**config.mk**
```make
export PLATFORM = ihp-sg13g2
export DESIGN_NAME = bldc_speed_ctrl
export DESIGN_NICKNAME = d
export VERILOG_FILES = /design/src/rtl/bldc_pkg.sv /design/src/rtl/bldc_enc_period.sv /design/src/rtl/bldc_speed_ctrl.sv
export SDC_FILE = /design/constraint.sdc
export NUM_CORES = 1
export LEC_CHECK = 0
export BUFFER_PORTS_ARGS = -buffer_cell sg13g2_buf_4
export CORE_UTILIZATION = 30
export DETAILED_ROUTE_END_ITERATION = 8
export HOLD_SLACK_MARGIN = 0.12
export SYNTH_ARGS = -nofsm -noshare
export SYNTH_HDL_FRONTEND = slang
export SYNTH_SLANG_ARGS = --single-unit
```
**constraint.sdc**
```tcl
create_clock -name clk -period 13 [get_ports clk]
set_clock_uncertainty 0.1 [all_clocks]
set_input_delay 1.95 -clock clk [delete_from_list [all_inputs] [get_ports clk]]
set_output_delay 1.95 -clock clk [all_outputs]
set_load 0.05 [all_outputs]
```
**src/rtl/bldc_pkg.sv**
```systemverilog
// bldc_pkg: shared FSM state type, default constants and the
// signed clamp helper used by the BLDC speed controller.
package bldc_pkg;

    localparam int DEF_DATA_WIDTH = 16;
    localparam int DEF_K_WIDTH    = 8;
    localparam int DEF_FRAC_BITS  = 4;
    localparam int DEF_PWM_PERIOD = 255;
    localparam int DEF_DEADTIME   = 4;
    localparam int DEF_INT_LIMIT  = 1023;
    localparam int DEF_LOCK_TOL   = 8;

    // in-tolerance updates needed before locked asserts
    localparam int LOCK_COUNT = 8;

    typedef enum logic [1:0] {
        ST_IDLE = 2'd0,
        ST_RUN  = 2'd1,
        ST_DEAD = 2'd2
    } state_e;

    // clamp v into [lo, hi]; callers size-cast the result
    function automatic logic signed [63:0] saturate(
        input logic signed [63:0] v,
        input logic signed [63:0] lo,
        input logic signed [63:0] hi
    );
        logic signed [63:0] r;
        r = v;
        if (v < lo) begin
            r = lo;
        end else if (v > hi) begin
            r = hi;
        end
        return r;
    endfunction

endpackage

```
**src/rtl/bldc_enc_period.sv**
```systemverilog
// bldc_enc_period: encoder synchroniser, double-edge error flag and
// period counter. Ports: clk/reset, encoder_a/b in; period_measured,
// stalled, enc_error out.
module bldc_enc_period
    import bldc_pkg::*;
#(
    parameter int DATA_WIDTH = DEF_DATA_WIDTH,
    parameter int TIMEOUT    = 2**DATA_WIDTH - 1
) (
    input  logic                  clk,
    input  logic                  reset,
    input  logic                  encoder_a,
    input  logic                  encoder_b,
    output logic [DATA_WIDTH-1:0] period_measured,
    output logic                  stalled,
    output logic                  enc_error
);

    localparam logic [DATA_WIDTH-1:0] TMO = DATA_WIDTH'(TIMEOUT);

    logic                  a_meta_q, a_sync_q, a_prev_q;
    logic                  b_meta_q, b_sync_q, b_prev_q;
    logic [DATA_WIDTH-1:0] cnt_q, cnt_d;
    logic [DATA_WIDTH-1:0] per_q, per_d;
    logic                  stall_q, stall_d;
    logic                  err_q, err_d;
    logic                  a_rise;

    always_ff @(posedge clk or posedge reset) begin
        if (reset) begin
            a_meta_q <= 1'b0;
            a_sync_q <= 1'b0;
            a_prev_q <= 1'b0;
            b_meta_q <= 1'b0;
            b_sync_q <= 1'b0;
            b_prev_q <= 1'b0;
            cnt_q    <= '0;
            per_q    <= '0;
            stall_q  <= 1'b0;
            err_q    <= 1'b0;
        end else begin
            a_meta_q <= encoder_a;
            a_sync_q <= a_meta_q;
            a_prev_q <= a_sync_q;
            b_meta_q <= encoder_b;
            b_sync_q <= b_meta_q;
            b_prev_q <= b_sync_q;
            cnt_q    <= cnt_d;
            per_q    <= per_d;
            stall_q  <= stall_d;
            err_q    <= err_d;
        end
    end

    always_comb begin
        a_rise  = a_sync_q & ~a_prev_q;
        // both phases moving at once is not a legal quadrature step
        err_d   = (a_sync_q ^ a_prev_q) & (b_sync_q ^ b_prev_q);
        cnt_d   = cnt_q;
        per_d   = per_q;
        stall_d = stall_q;
        if (a_rise) begin
            per_d   = cnt_q;
            cnt_d   = DATA_WIDTH'(1);
            stall_d = 1'b0;
        end else if (cnt_q != TMO) begin
            cnt_d = cnt_q + DATA_WIDTH'(1);
            if (cnt_d == TMO) begin
                per_d   = TMO;
                stall_d = 1'b1;
            end
        end
    end

    assign period_measured = per_q;
    assign stalled         = stall_q;
    assign enc_error       = err_q;

endmodule

```
**src/rtl/bldc_speed_ctrl.sv**
```systemverilog
// bldc_speed_ctrl: period-based PID speed loop driving a PWM H-bridge
// pair with deadtime. Ports: clk/reset, encoder_a/b, enable, dir_cmd,
// period_reference, kp/ki/kd in; motor_positive/negative,
// period_measured, duty, locked, stalled, enc_error out.
module bldc_speed_ctrl
    import bldc_pkg::*;
#(
    parameter int DATA_WIDTH = DEF_DATA_WIDTH,
    parameter int K_WIDTH    = DEF_K_WIDTH,
    parameter int FRAC_BITS  = DEF_FRAC_BITS,
    parameter int PWM_PERIOD = DEF_PWM_PERIOD,
    parameter int DEADTIME   = DEF_DEADTIME,
    parameter int INT_LIMIT  = DEF_INT_LIMIT,
    parameter int LOCK_TOL   = DEF_LOCK_TOL,
    parameter int TIMEOUT    = 2**DATA_WIDTH - 1
) (
    input  logic                  clk,
    input  logic                  reset,
    input  logic                  encoder_a,
    input  logic                  encoder_b,
    input  logic                  enable,
    input  logic                  dir_cmd,
    input  logic [DATA_WIDTH-1:0] period_reference,
    input  logic [K_WIDTH-1:0]    kp,
    input  logic [K_WIDTH-1:0]    ki,
    input  logic [K_WIDTH-1:0]    kd,
    output logic                  motor_positive,
    output logic                  motor_negative,
    output logic [DATA_WIDTH-1:0] period_measured,
    output logic [DATA_WIDTH-1:0] duty,
    output logic                  locked,
    output logic                  stalled,
    output logic                  enc_error
);

    localparam int EW  = DATA_WIDTH + 1;
    localparam int IW  = $clog2(INT_LIMIT + 1) + 1;
    // wide enough that no PID term or their sum can overflow
    localparam int SW  = K_WIDTH + EW + IW + 4;
    localparam int DCW = $clog2(DEADTIME + 1) + 1;

    localparam logic [DATA_WIDTH-1:0] PWM_LAST  = DATA_WIDTH'(PWM_PERIOD - 1);
    localparam logic [DCW-1:0]        DEAD_LAST = DCW'(DEADTIME - 1);

    state_e                  state_q, state_d;
    logic [DCW-1:0]          dead_cnt_q, dead_cnt_d;
    logic                    dir_q, dir_d;
    logic [DATA_WIDTH-1:0]   pwm_cnt_q, pwm_cnt_d;
    logic signed [EW-1:0]    err_q, err_d;
    logic signed [EW-1:0]    prev_err_q, prev_err_d;
    logic signed [IW-1:0]    integral_q, integral_d;
    logic [K_WIDTH-1:0]      kp_q, kp_d, ki_q, ki_d, kd_q, kd_d;
    logic                    upd_q, upd_d;
    logic [DATA_WIDTH-1:0]   duty_q, duty_d;
    logic                    sat_hi_q, sat_hi_d, sat_lo_q, sat_lo_d;
    logic [3:0]              lock_cnt_q, lock_cnt_d;

    logic                    strobe;
    logic                    pwm;
    logic                    hold;
    logic                    in_tol;
    logic signed [EW-1:0]    err_now;
    logic [EW-1:0]           err_mag;
    logic signed [SW-1:0]    p_term, i_term, d_term;
    logic signed [SW-1:0]    pid_sum, pid_shift;

    bldc_enc_period #(
        .DATA_WIDTH (DATA_WIDTH),
        .TIMEOUT    (TIMEOUT)
    ) u_enc (
        .clk             (clk),
        .reset           (reset),
        .encoder_a       (encoder_a),
        .encoder_b       (encoder_b),
        .period_measured (period_measured),
        .stalled         (stalled),
        .enc_error       (enc_error)
    );

    always_ff @(posedge clk or posedge reset) begin
        if (reset) begin
            state_q    <= ST_IDLE;
            dead_cnt_q <= '0;
            dir_q      <= 1'b0;
            pwm_cnt_q  <= '0;
            err_q      <= '0;
            prev_err_q <= '0;
            integral_q <= '0;
            kp_q       <= '0;
            ki_q       <= '0;
            kd_q       <= '0;
            upd_q      <= 1'b0;
            duty_q     <= '0;
            sat_hi_q   <= 1'b0;
            sat_lo_q   <= 1'b0;
            lock_cnt_q <= '0;
        end else begin
            state_q    <= state_d;
            dead_cnt_q <= dead_cnt_d;
            dir_q      <= dir_d;
            pwm_cnt_q  <= pwm_cnt_d;
            err_q      <= err_d;
            prev_err_q <= prev_err_d;
            integral_q <= integral_d;
            kp_q       <= kp_d;
            ki_q       <= ki_d;
            kd_q       <= kd_d;
            upd_q      <= upd_d;
            duty_q     <= duty_d;
            sat_hi_q   <= sat_hi_d;
            sat_lo_q   <= sat_lo_d;
            lock_cnt_q <= lock_cnt_d;
        end
    end

    // FSM next state and bridge outputs
    always_comb begin
        state_d        = state_q;
        dead_cnt_d     = dead_cnt_q;
        dir_d          = dir_q;
        motor_positive = 1'b0;
        motor_negative = 1'b0;
        unique case (state_q)
            ST_IDLE: begin
                if (enable) begin
                    state_d    = ST_DEAD;
                    dead_cnt_d = '0;
                end
            end
            ST_DEAD: begin
                if (!enable) begin
                    state_d = ST_IDLE;
                end else if (dead_cnt_q == DEAD_LAST) begin
                    state_d = ST_RUN;
                    dir_d   = dir_cmd;
                end else begin
                    dead_cnt_d = dead_cnt_q + DCW'(1);
                end
            end
            ST_RUN: begin
                motor_positive = pwm & dir_q;
                motor_negative = pwm & ~dir_q;
                if (!enable) begin
                    state_d = ST_IDLE;
                end else if (dir_cmd != dir_q) begin
                    state_d    = ST_DEAD;
                    dead_cnt_d = '0;
                end
            end
            default: state_d = ST_IDLE;
        endcase
    end

    // PID datapath
    always_comb begin
        strobe  = (pwm_cnt_q == PWM_LAST);
        pwm     = (pwm_cnt_q < duty_q);
        err_now = $signed({1'b0, period_measured})
                - $signed({1'b0, period_reference});
        err_mag = err_now[EW-1] ? EW'(-err_now) : EW'(err_now);
        in_tol  = (err_mag <= EW'(LOCK_TOL));
        // freeze the integrator while the output is pinned the same way
        hold    = (sat_hi_q & ~err_now[EW-1] & (|err_now))
                | (sat_lo_q & err_now[EW-1]);

        p_term    = SW'($signed({1'b0, kp_q})) * SW'(err_q);
        i_term    = SW'($signed({1'b0, ki_q})) * SW'(integral_q);
        d_term    = SW'($signed({1'b0, kd_q}))
                  * (SW'(err_q) - SW'(prev_err_q));
        pid_sum   = p_term + i_term + d_term;
        pid_shift = pid_sum >>> FRAC_BITS;

        pwm_cnt_d  = strobe ? '0 : pwm_cnt_q + DATA_WIDTH'(1);
        err_d      = err_q;
        prev_err_d = prev_err_q;
        integral_d = integral_q;
        kp_d       = kp_q;
        ki_d       = ki_q;
        kd_d       = kd_q;
        upd_d      = 1'b0;
        duty_d     = duty_q;
        sat_hi_d   = sat_hi_q;
        sat_lo_d   = sat_lo_q;
        lock_cnt_d = lock_cnt_q;

        if (strobe) begin
            kp_d = kp;
            ki_d = ki;
            kd_d = kd;
        end

        if (state_q == ST_IDLE) begin
            err_d      = '0;
            prev_err_d = '0;
            integral_d = '0;
            duty_d     = '0;
            sat_hi_d   = 1'b0;
            sat_lo_d   = 1'b0;
            lock_cnt_d = '0;
        end else begin
            if (strobe) begin
                err_d      = err_now;
                prev_err_d = err_q;
                upd_d      = 1'b1;
                if (!hold) begin
                    integral_d = IW'(saturate(
                        64'(integral_q) + 64'(err_now),
                        -64'(INT_LIMIT), 64'(INT_LIMIT)));
                end
                if (in_tol) begin
                    if (lock_cnt_q != 4'(LOCK_COUNT)) begin
                        lock_cnt_d = lock_cnt_q + 4'd1;
                    end
                end else begin
                    lock_cnt_d = '0;
                end
            end
            if (upd_q) begin
                duty_d   = DATA_WIDTH'(saturate(64'(pid_shift),
                               64'sd0, 64'(PWM_PERIOD)));
                sat_hi_d = (pid_shift > SW'(PWM_PERIOD));
                sat_lo_d = pid_shift[SW-1];
            end
            if (state_q != ST_RUN || stalled) begin
                lock_cnt_d = '0;
            end
        end
    end

    assign duty   = duty_q;
    assign locked = (lock_cnt_q == 4'(LOCK_COUNT))
                  & (state_q == ST_RUN) & ~stalled;

endmodule

```
### Yosys cells after proc, flatten, opt, wreduce, memory -nomap -nowiden

Cells that the tools add are included.

| storage, ports and cells | value |
|---|---|
| output and inout port bits | 37 |
| latch bits | 0 |
| register bits | 155 |
| ROM bits | 0 |
| memory bits (writable) | 0 |
| memories kept | 0 |

| cells by class | value |
|---|---|
| divide/modulo/power cells | 0 |
| $add $sub $neg | 10 |
| shift operators | 0 |
| multiplexer cells | 48 |
| $lt $le $gt $ge | 7 |
| equality and inequality tests | 19 |
| bitwise logic cells | 16 |
| reduce and logical (&&, ||, !) cells | 15 |
| multiply operators | 3 |

Operators by type and width:

| cell | number |
|---|---|
| $mux W16 | 10 |
| $mux W17 | 5 |
| $mux W11 | 5 |
| $gt A24 B9 Y1 const B | 2 |
| $mux W4 | 10 |
| $add A16 B1 Y16 const B | 2 |
| $add A27 B27 Y28 | 1 |
| $add A26 B20 Y27 | 1 |
| $mul A9 B18 Y27 | 1 |
| $mul A9 B17 Y26 | 1 |
| $lt A24 B1 Y1 const B | 1 |
| $mul A9 B11 Y20 | 1 |
| $add A11 B17 Y18 | 1 |
| $gt A18 B11 Y1 const B | 1 |
| $lt A18 B11 Y1 const B | 1 |
| $sub A17 B17 Y18 | 1 |
| $le A17 B4 Y1 const B | 1 |
| $neg A17 Y17 | 1 |
| $reduce_or A17 Y1 | 1 |
| $sub A16 B16 Y17 | 1 |
| $eq A16 B16 Y1 const B | 1 |
| $eq A16 B8 Y1 const B | 1 |
| $lt A16 B16 Y1 | 1 |
| $ne A16 B16 Y1 const B | 1 |
| 26 further kinds | 66 |

### Logic depth before layout (Yosys ltp)

Gate-level depths: netlist of run 1.

| logic depth | value |
|---|---|
| word-level depth | 8 |
| depth in mapped cells | 49 |
| mapped depth without buffers | 32 |

### By module

Synthesis of run 1 repeated with hierarchy kept, for this count alone.

| unflattened totals | value |
|---|---|
| cell total of the unflattened synthesis | 5321 |
| area, all modules | 59344.3 sq um |

Modules (own cells, without submodules):

| module | instances | cells each | area each (sq um) |
|---|---|---|---|
| bldc_speed_ctrl | 1 | 5124 | 55906.0 |
| bldc_enc_period | 1 | 197 | 3438.3 |

### Least setup slack after synthesis of run 1

OpenSTA, ideal clock, no wires.

| timing | value |
|---|---|
| path kind | input port to flip-flop |
| start point | input port period_reference[0] |
| end point | register integral_q[2] |
| data arrival time | 5.667 ns |
| stages on the path | 38 |
| data required time | 12.772 ns |
| path buffers | 6 |
| setup time | 0.128 ns |
| path slack | 7.106 ns |
| cells stage by stage | nand2b_1 a221oi_1 o21ai_1 a221oi_1 o21ai_1 a21oi_1 o21ai_1 nor2_1 o21ai_1 a21o_1 buf_1 a21o_1 o21ai_1 o21ai_1 and2_1 buf_1 nand2_1 a21oi_1 [2 not listed] nor2_1 o21ai_1 xnor2_1 buf_1 and2_1 buf_1 nand2_1 o21ai_1 o21ai_1 nor2_1 nor2_1 a21oi_1 nor2_1 nor3_1 buf_1 buf_1 a21oi_1 o21ai_1 |

| between the ends | value |
|---|---|
| longest elaborated chain between the ends | 8 |
| elaborated cells on any way between the ends | 17 |
| classes of those cells | 2 x add/sub; 2 x order compare; 1 x eq/ne; 5 x mux; 5 x bitwise; 2 x reduce/logical |

RTL lines:

| element | RTL line | RTL |
|---|---|---|
| start, declared | bldc_speed_ctrl.sv:23 | `input logic [DATA_WIDTH-1:0] period_reference,` |
| $sub A16 B16 Y17 * | bldc_speed_ctrl.sv:159 | `- $signed({1'b0, period_reference});` |
| $add A11 B17 Y18 | bldc_speed_ctrl.sv:207 | `64'(integral_q) + 64'(err_now),` |
| $gt A18 B11 Y1 | bldc_pkg.sv:32 | `end else if (v > hi) begin` |
| $mux W11 | bldc_pkg.sv:32 |  |
| $mux W11 | bldc_pkg.sv:30 | `if (v < lo) begin` |
| $mux W11 | bldc_speed_ctrl.sv:205 | `if (!hold) begin` |
| $mux W11 | bldc_speed_ctrl.sv:201 | `if (strobe) begin` |
| $mux W11 | bldc_speed_ctrl.sv:192 | `if (state_q == ST_IDLE) begin` |
| end signal, assigned | bldc_speed_ctrl.sv:104 | `integral_q <= integral_d;` |
| end, declared | bldc_speed_ctrl.sv:51 | `logic signed [IW-1:0] integral_q, integral_d;` |

Every way passes the cells marked *; elsewhere a longest branch is shown, timed or not. The select of a mux whose other input is x is not followed.
A chain may end at the register's enable or synchronous reset.

### Final worst setup path of run 1

| timing | value |
|---|---|
| start point | register prev_err_q[0] |
| end point | register duty_q[2] (netlist: duty[2]) |

| between the ends | value |
|---|---|
| longest elaborated chain between the ends | 8 |
| elaborated cells on any way between the ends | 9 |
| classes of those cells | 2 x add/sub; 1 x mul; 2 x order compare; 4 x mux |

RTL lines:

| element | RTL line | RTL |
|---|---|---|
| start, declared | bldc_speed_ctrl.sv:50 | `logic signed [EW-1:0] prev_err_q, prev_err_d;` |
| start signal, assigned | bldc_speed_ctrl.sv:103 | `prev_err_q <= prev_err_d;` |
| $sub A17 B17 Y18 * | bldc_speed_ctrl.sv:169 | `* (SW'(err_q) - SW'(prev_err_q));` |
| $mul A9 B18 Y27 * | bldc_speed_ctrl.sv:169 |  |
| $add A27 B27 Y28 * | bldc_speed_ctrl.sv:170 | `pid_sum = p_term + i_term + d_term;` |
| $gt A24 B9 Y1 | bldc_pkg.sv:32 |  |
| $mux W16 | bldc_pkg.sv:32 |  |
| $mux W16 * | bldc_pkg.sv:30 |  |
| $mux W16 * | bldc_speed_ctrl.sv:218 | `if (upd_q) begin` |
| $mux W16 * | bldc_speed_ctrl.sv:192 |  |
| end signal, assigned | bldc_speed_ctrl.sv:109 | `duty_q <= duty_d;` |
| end, declared | bldc_speed_ctrl.sv:54 | `logic [DATA_WIDTH-1:0] duty_q, duty_d;` |

Marked as above.

==> implementation parameters, run 1 <==
Parameter                              Value

Run status
  Run status ... finished with violations
  Violated checks ... fanout limit

Worst setup path
  Slowest stage delay, CP ... 0.58 ns
  Critical Path Sink Type ... flip-flop
  Critical path's most frequent cell ... a221oi_1
  Startpoint-to-endpoint class of the critical path ... reg2reg
  Startpoint type of the worst setup path ... flip-flop
  Data required time at the worst endpoint ... 13.10 ns
  CP Max Fanout ... 8
  Reg2Reg Setup Slack ... 5.05 ns
  Arrival time at the worst endpoint ... 8.04 ns
  Master of the slowest instance on the critical path ... a221oi_1
  Worst reg-to-reg path cell count ... 36

Yosys
  Library cells used by synthesis ... 42
  Post-synthesis register bit count ... 147
  Share of Yosys cell area claimed by the top area cell type ... 13.8%
  Most common cell in the synthesized netlist ... nand2_1
  Predominant post-synthesis flop cell ... dfrbpq_1
  Leading cell types by total area after synthesis ... xnor2_1 14%, dfrbpq_1 12%, nand2_1 9.2%
  Instance count of the mapped netlist ... 5408
  Cell type contributing the most total cell area after synthesis ... xnor2_1
  Number of warnings printed during yosys synthesis ... 1
  Most common library cells after synthesis ... 752 x nand2_1, 563 x xnor2_1, 537 x o21ai_1, 449 x buf_1, 430 x nor2_1
  Post-Syn Area per Cell ... 11.0 µm²
  Synthesized area ... 59400 µm²
  Sequential share of the synthesized area ... 12.1%

Detailed routing
  Remaining number of nets flagged by the antenna check after routing ... 0
  Total detailed-routing wirelength ... 146000 µm
  Residual DRC count ... 0
  1st-pass router iterations ... 5
  Vias per inst ... 6.81
  Final routed wire length divided by cell count ... 28.0 µm
  1st-iter DRT viols ... 2622
  Count of vias placed by the detailed router ... 35500

Clock network
  Clock slew at reported path FFs ... 0.02 ns
  Later-pin clock latency in the skew report ... 0.31 ns
  Root buffer cell ... buf_16
  Number of buffers added to fix hold violations after cts ... 3
  CTS sink count ... 147
  CTS Buf Count ... 49
  Maximum level of the CTS H-tree ... 5
  Number of buffers added for setup after CTS ... 0
  Number of resized instances in the post-cts repair step ... 0
  CTS tree ... done
  Maximum buffer depth of the clock tree ... 3

GRT
  Via count of the first global-routing pass ... 33400
  Largest net degree at the start of global routing ... 17
  Aggregate global-route resource usage ... 7.95%
  Number of antenna violations at the first check in global routing ... 0
  Wire length of the first global-routing pass ... 222000 µm
  Grt total ovfl ... 0

Layout
  Post-layout nets ... 5256
  Final std cell area, no fill ... 59300 µm²
  Fraction of final layout cells sized beyond drive strength 1 ... 3.37%
  Synth-to-Final Area Change ... -0.214%
  Fill cell total of the finished layout ... 13600
  Number of antenna cells inserted ... 0

Timing
  Post-layout min period ... 7.95 ns
  Transition time of the tightest slew-check pin ... 0.694 ns
  Max Transition Viols Final ... 0
  Fin Hold WS ... 0.120 ns
  Post-route setup TNS ... 0 ns
  Max Clk Rate ... 0.126 GHz
  RSZ-0062 raised after global routing ... no
  Number of setup violations in the final report ... 0
  Count of final hold-check violations ... 0
  Period utilization ... 61.1%
  Normalized max-slew margin ... 72.3%
  Pins over their fanout limit ... 1

Run
  Max-cap check violation count ... 0

Place
  Count of port buffers added during placement ... 74
  HPWL after detailed placement ... 123000 µm
  Dpl cell area ... 56900 µm²
  GP Congestion ... 0.525

Floorplan
  Total core area ... 197000 µm²
  Area enclosed by the die boundary ... 230000 µm²
  Initial Util ... 30.2%
  Number of ports placed on the die boundary ... 83
  Die width ... 480 µm
  N_taps ... 0
  Die height ... 480 µm
  Placement row count ... 117

Pwr
  Worst voltage drop across the vdd grid ... 1.72 mV
  Pwr Density ... 25.9 nW/µm²
  Leakage component of the power ... 8790 nW

Worst hold path
  Worst hold-check path type ... reg2reg
  Hold Path Stages ... 0
==> cell usage in the layout (no fill, tap or decap), drive strengths merged, types with 8 or more instances in the layout <==
cell type / count
nand4: 85
xor2: 198
and3: 42
a22oi: 129
and4: 29
or4: 14
dfrbpq: 147
nand2b: 168
or3: 40
tielo: 8
nand2: 754
nor4: 47
o21ai: 537
nand3: 225
nor2: 438
a221oi: 96
a21o: 144
nor3: 135
nand3b: 23
mux2: 68
buf: 437
and2: 134
a21oi: 383
nor2b: 96
inv: 167
or2: 111
xnor2: 563
==> critical path, delay by kind of cell, from the launching register on <==
| kind | cells | cell delay (ns) |
|---|---|---|
| AO/OA/AOI/OAI | 16 | 3.54 |
| XOR/XNOR | 5 | 0.83 |
| buffers and inverters | 4 | 0.94 |
| flip-flops | 1 | 0.21 |
| AND/OR/NAND/NOR | 11 | 2.21 |
==> report_power, final <==
part           switching (mW)  internal (mW)
combinational          0.0894         0.0521
sequential             0.0126          0.625
clock                   0.198          0.548
==> layer usage <==
| metal | GRT usage (%) | routed length [µm] |
|---|---|---|
| Metal2 | 18.3 | 68600 |
| Metal3 | 13.7 | 68600 |
| Metal4 | 0.223 | 8800 |
| Metal5 | 0 | 193 |
==> per-stage QoR <==
stage          util [%]  power (mW)  instances  setup WS (ns)
2_1_floorplan         -       0.743       5415           7.11
3_3_place_gp       29.0       0.779       5156           5.32
3_5_place_dp       29.0       0.782       5156           5.14
4_1_cts            30.1        1.53       5221           5.27
5_1_grt            30.1        1.57       5221           4.47
6_report           30.1        1.53       5221           5.05
==> final cells by class <==
cell class	count	area (µm²)	area share (%)
clock buffers	49	2220	3.75
flip-flops and latches	147	7200	12.2
clock inverters	13	70.8	0.119
tie cells	8	58.1	0.0980
repair buffers	391	3400	5.74
inverters	154	838	1.41
multi-input cells	4459	45500	76.7
==> flip-flops by register name, indices dropped and copies added, names as in the netlist, 4 cells and up <==
| register | count |
|---|---|
| err_q | 17 |
| prev_err_q | 17 |
| pwm_cnt_q | 16 |
| u_enc.cnt_q | 16 |
| u_enc.period_measured | 16 |
| integral_q | 11 |
| duty | 8 |
| kd_q | 8 |
| ki_q | 8 |
| kp_q | 8 |
| dead_cnt_q | 4 |
| lock_cnt_q | 4 |
==> cell families after synthesis <==
group | count (synthesis) | share of synthesized area [%]
and+or+nand+nor | 2341 | 33.9
AOI/OAI and AO/OA | 1289 | 22.0
xor gates and xnor gates | 761 | 18.6
other | 1 | 0.0122
muxes | 68 | 2.08
buffers and inverters | 801 | 11.3
DFF | 147 | 12.1
==> path summary, 6_finish.rpt <==
path | startpoint | end
hold / removal | u_enc.a_sync_q$_DFF_PP0_ | u_enc.a_prev_q$_DFF_PP0_
setup reg to reg | prev_err_q[0]$_DFFE_PP0P_ | duty[2]$_DFFE_PP0P_
setup / recovery | prev_err_q[0]$_DFFE_PP0P_ | duty[2]$_DFFE_PP0P_
hold reg to reg | u_enc.a_sync_q$_DFF_PP0_ | u_enc.a_prev_q$_DFF_PP0_
max in group asynchronous | reset | integral_q[9]$_DFFE_PP0P_
min in group asynchronous | reset | dead_cnt_q[3]$_DFFE_PP0P_
Note: power is estimated with default switching activity, not from simulation.
==> run 2: changes to the inputs <==
==> constraint.sdc (replaced) <==
create_clock -name clk -period 7.5 [get_ports clk]
set_clock_uncertainty 0.1 [all_clocks]
set_input_delay 1.125 -clock clk [delete_from_list [all_inputs] [get_ports clk]]
set_output_delay 1.125 -clock clk [all_outputs]
set_load 0.05 [all_outputs]
==> implementation parameters, run 2 (synthesis results as in run 1) <==
Parameter                              Value

Run status
  Run status ... finished with violations
  Violated checks ... fanout limit

Timing
  Max Transition Viols Final ... 0 (unchanged)
  Pins over their fanout limit ... 1 (unchanged)
  Period utilization ... 93.8% (+33 points)
  Number of setup violations in the final report ... 0 (unchanged)
  Post-layout min period ... 7.04 ns (-0.909 ns)
  Max Clk Rate ... 0.142 GHz (+13%)
  Count of final hold-check violations ... 0 (unchanged)
  Transition time of the tightest slew-check pin ... 0.788 ns (+0.0944 ns)
  Normalized max-slew margin ... 68.6% (-3.8 points)

Detailed routing
  1st-iter DRT viols ... 2682 (+2.3%)
  Wire length on Metal4 ... 9210 µm (+4.6%)
  Residual DRC count ... 0 (unchanged)
  Final routed wire length divided by cell count ... 28.2 µm (+0.54%)
  Vias per inst ... 6.79 (-0.27%)
  1st-pass router iterations ... 6 (+1)
  Routed length on Metal2 ... 70400 µm (+2.6%)
  Remaining number of nets flagged by the antenna check after routing ... 0 (unchanged)
  Count of vias placed by the detailed router ... 35700 (+0.57%)
  Total detailed-routing wirelength ... 148000 µm (+1.4%)
  Metal3 Wirelength ... 67300 µm (-1.9%)

Worst setup path
  CP Max Fanout ... 8 (unchanged)
  Critical path's most frequent cell ... o21ai_1
  Arrival time at the worst endpoint ... 7.11 ns (-0.93 ns)
  Startpoint-to-endpoint class of the critical path ... reg2reg
  Master of the slowest instance on the critical path ... o21ai_1
  Largest delay share family, worst path ... compound AO/OA/AOI/OAI gates
  Buffer and inverter count on the worst path ... 6 (+2)
  Slowest stage delay, CP ... 0.44 ns (-0.14 ns)
  Data required time at the worst endpoint ... 7.57 ns (-5.53 ns)
  Reg2Reg Setup Slack ... 0.46 ns (-4.59 ns)
  Critical Path Sink Type ... flip-flop
  Startpoint type of the worst setup path ... flip-flop

Layout
  Synth-to-Final Area Change ... 0.474%
  Sequential Area ... 7200 µm² (unchanged)
  Fill cell total of the finished layout ... 13500 (-0.55%)
  Multi-input gate area in the final layout ... 45500 µm² (about the same)
  Most used cells in the layout excluding fill and tap cells ... 752 x nand2_1, 563 x xnor2_1, 537 x o21ai_1
  Most common library cell in the layout ignoring fill and taps ... nand2_1
  Fraction of final layout cells sized beyond drive strength 1 ... 3.68% (+0.31 points)
  Post-route insts no fill ... 5265 (+0.84%)
  Post-layout nets ... 5300 (+0.84%)
  Number of antenna cells inserted ... 0 (unchanged)
  Leading registers by flop count ... err_q (17), prev_err_q (17)

Clock network
  Later-pin clock latency in the skew report ... 0.31 ns (about the same)
  Root buffer cell ... buf_16
  CTS sink count ... 147 (unchanged)
  CTS tree ... done
  Maximum level of the CTS H-tree ... 5 (unchanged)
  Clock slew at reported path FFs ... 0.02 ns (about the same)
  CTS Buf Count ... 49 (unchanged)
  Maximum buffer depth of the clock tree ... 3 (unchanged)

Floorplan
  Die width ... 480 µm (unchanged)
  Initial Util ... 30.2% (unchanged)
  Total core area ... 197000 µm² (unchanged)
  Area enclosed by the die boundary ... 230000 µm² (unchanged)
  Number of ports placed on the die boundary ... 83 (unchanged)
  Placement row count ... 117 (unchanged)
  Die height ... 480 µm (unchanged)
  N_taps ... 0 (unchanged)

GRT
  Number of antenna violations at the first check in global routing ... 0 (unchanged)
  Via count of the first global-routing pass ... 33300 (-0.26%)
  Wire length of the first global-routing pass ... 225000 µm (+1.2%)
  Grt total ovfl ... 0 (unchanged)
  Largest net degree at the start of global routing ... 17 (unchanged)
  Aggregate global-route resource usage ... 8.06% (+0.11 points)

Pwr
  Leakage component of the power ... 8770 nW (-0.20%)
  Total power ... 2.66 mW (+73%)
  Pwr Density ... 44.6 nW/µm² (+72%)
  Worst voltage drop across the vdd grid ... 2.64 mV (+53%)

Place
  GP Congestion ... 0.545 (+3.9%)
  HPWL after detailed placement ... 125000 µm (+1.4%)
  Count of port buffers added during placement ... 74 (unchanged)
  Placed instance count ... 5162 (+0.12%)

Worst hold path
  Worst hold-check path type ... reg2reg

Run
  Max-cap check violation count ... 0 (unchanged)
## run 2: cell count changes in the layout (fill, tap and decap cells not counted), sizes merged
cell,change
buf,+44
## run 2: area by class of cell
cell class	instances	area share [%]
Tie cell	8	0.0973
Multi-Input combinational cell	4459	76.2
Inverter	154	1.40
Timing Repair Buffer	435	6.36
Clock inverter	13	0.119
Sequential cell	147	12.1
Clock buffer	49	3.72
## run 2: per-stage QoR
| stage | worst slack (ns) | hold slack, ns | area (µm²) | util [%] | setup TNS, ns |
|---|---|---|---|---|---|
| 2_1_floorplan | 1.92 | 0.0836 | 59400 | - | 0 |
| 3_3_place_gp | 0.235 | 0.0850 | 57000 | 29.0 | 0 |
| 3_5_place_dp | 0.0799 | 0.0880 | 57000 | 29.0 | 0 |
| 4_1_cts | 0.0712 | 0.131 | 59300 | 30.2 | 0 |
| 5_1_grt | -0.00913 | 0.140 | 59700 | 30.4 | -0.00913 |
| 6_report | 0.461 | 0.133 | 59700 | 30.4 | 0 |
## run 2: path summary, 6_finish.rpt
kind | start | endpoint | cells past startpoint
worst max register to register | prev_err_q[0]$_DFFE_PP0P_ | sat_lo_q$_DFFE_PP0P_ | 38
worst min register to register | u_enc.a_sync_q$_DFF_PP0_ | u_enc.a_prev_q$_DFF_PP0_ | 0
max in group asynchronous | reset | kd_q[5]$_DFFE_PP0P_ | 7
min in group asynchronous | reset | dir_q$_DFFE_PP0P_ | 2
worst max-delay path | prev_err_q[0]$_DFFE_PP0P_ | sat_lo_q$_DFFE_PP0P_ | 38
worst min-delay path | u_enc.a_sync_q$_DFF_PP0_ | u_enc.a_prev_q$_DFF_PP0_ | 0
## run 2: power by group
part / switching (mW) / internal (mW)
combinational: 0.158 / 0.0902
clock: 0.347 / 0.950
sequential: 0.0214 / 1.08
## run 2: what timing repair did
item	in CTS	in global routing
setup buffers	0	38
hold buffers	3	0
endpoints found under the setup margin	0	10
gates resized for setup	0	3
hold endpoints to repair	3	0
## run 2: per-layer routing
| layer | part of all wire (%) | GRT usage (%) |
|---|---|---|
| Metal2 | 47 | 18.8 |
| Metal3 | 45 | 13.4 |
| Metal4 | 6.2 | 0.329 |
| Metal5 | 0.89 | 0.226 |
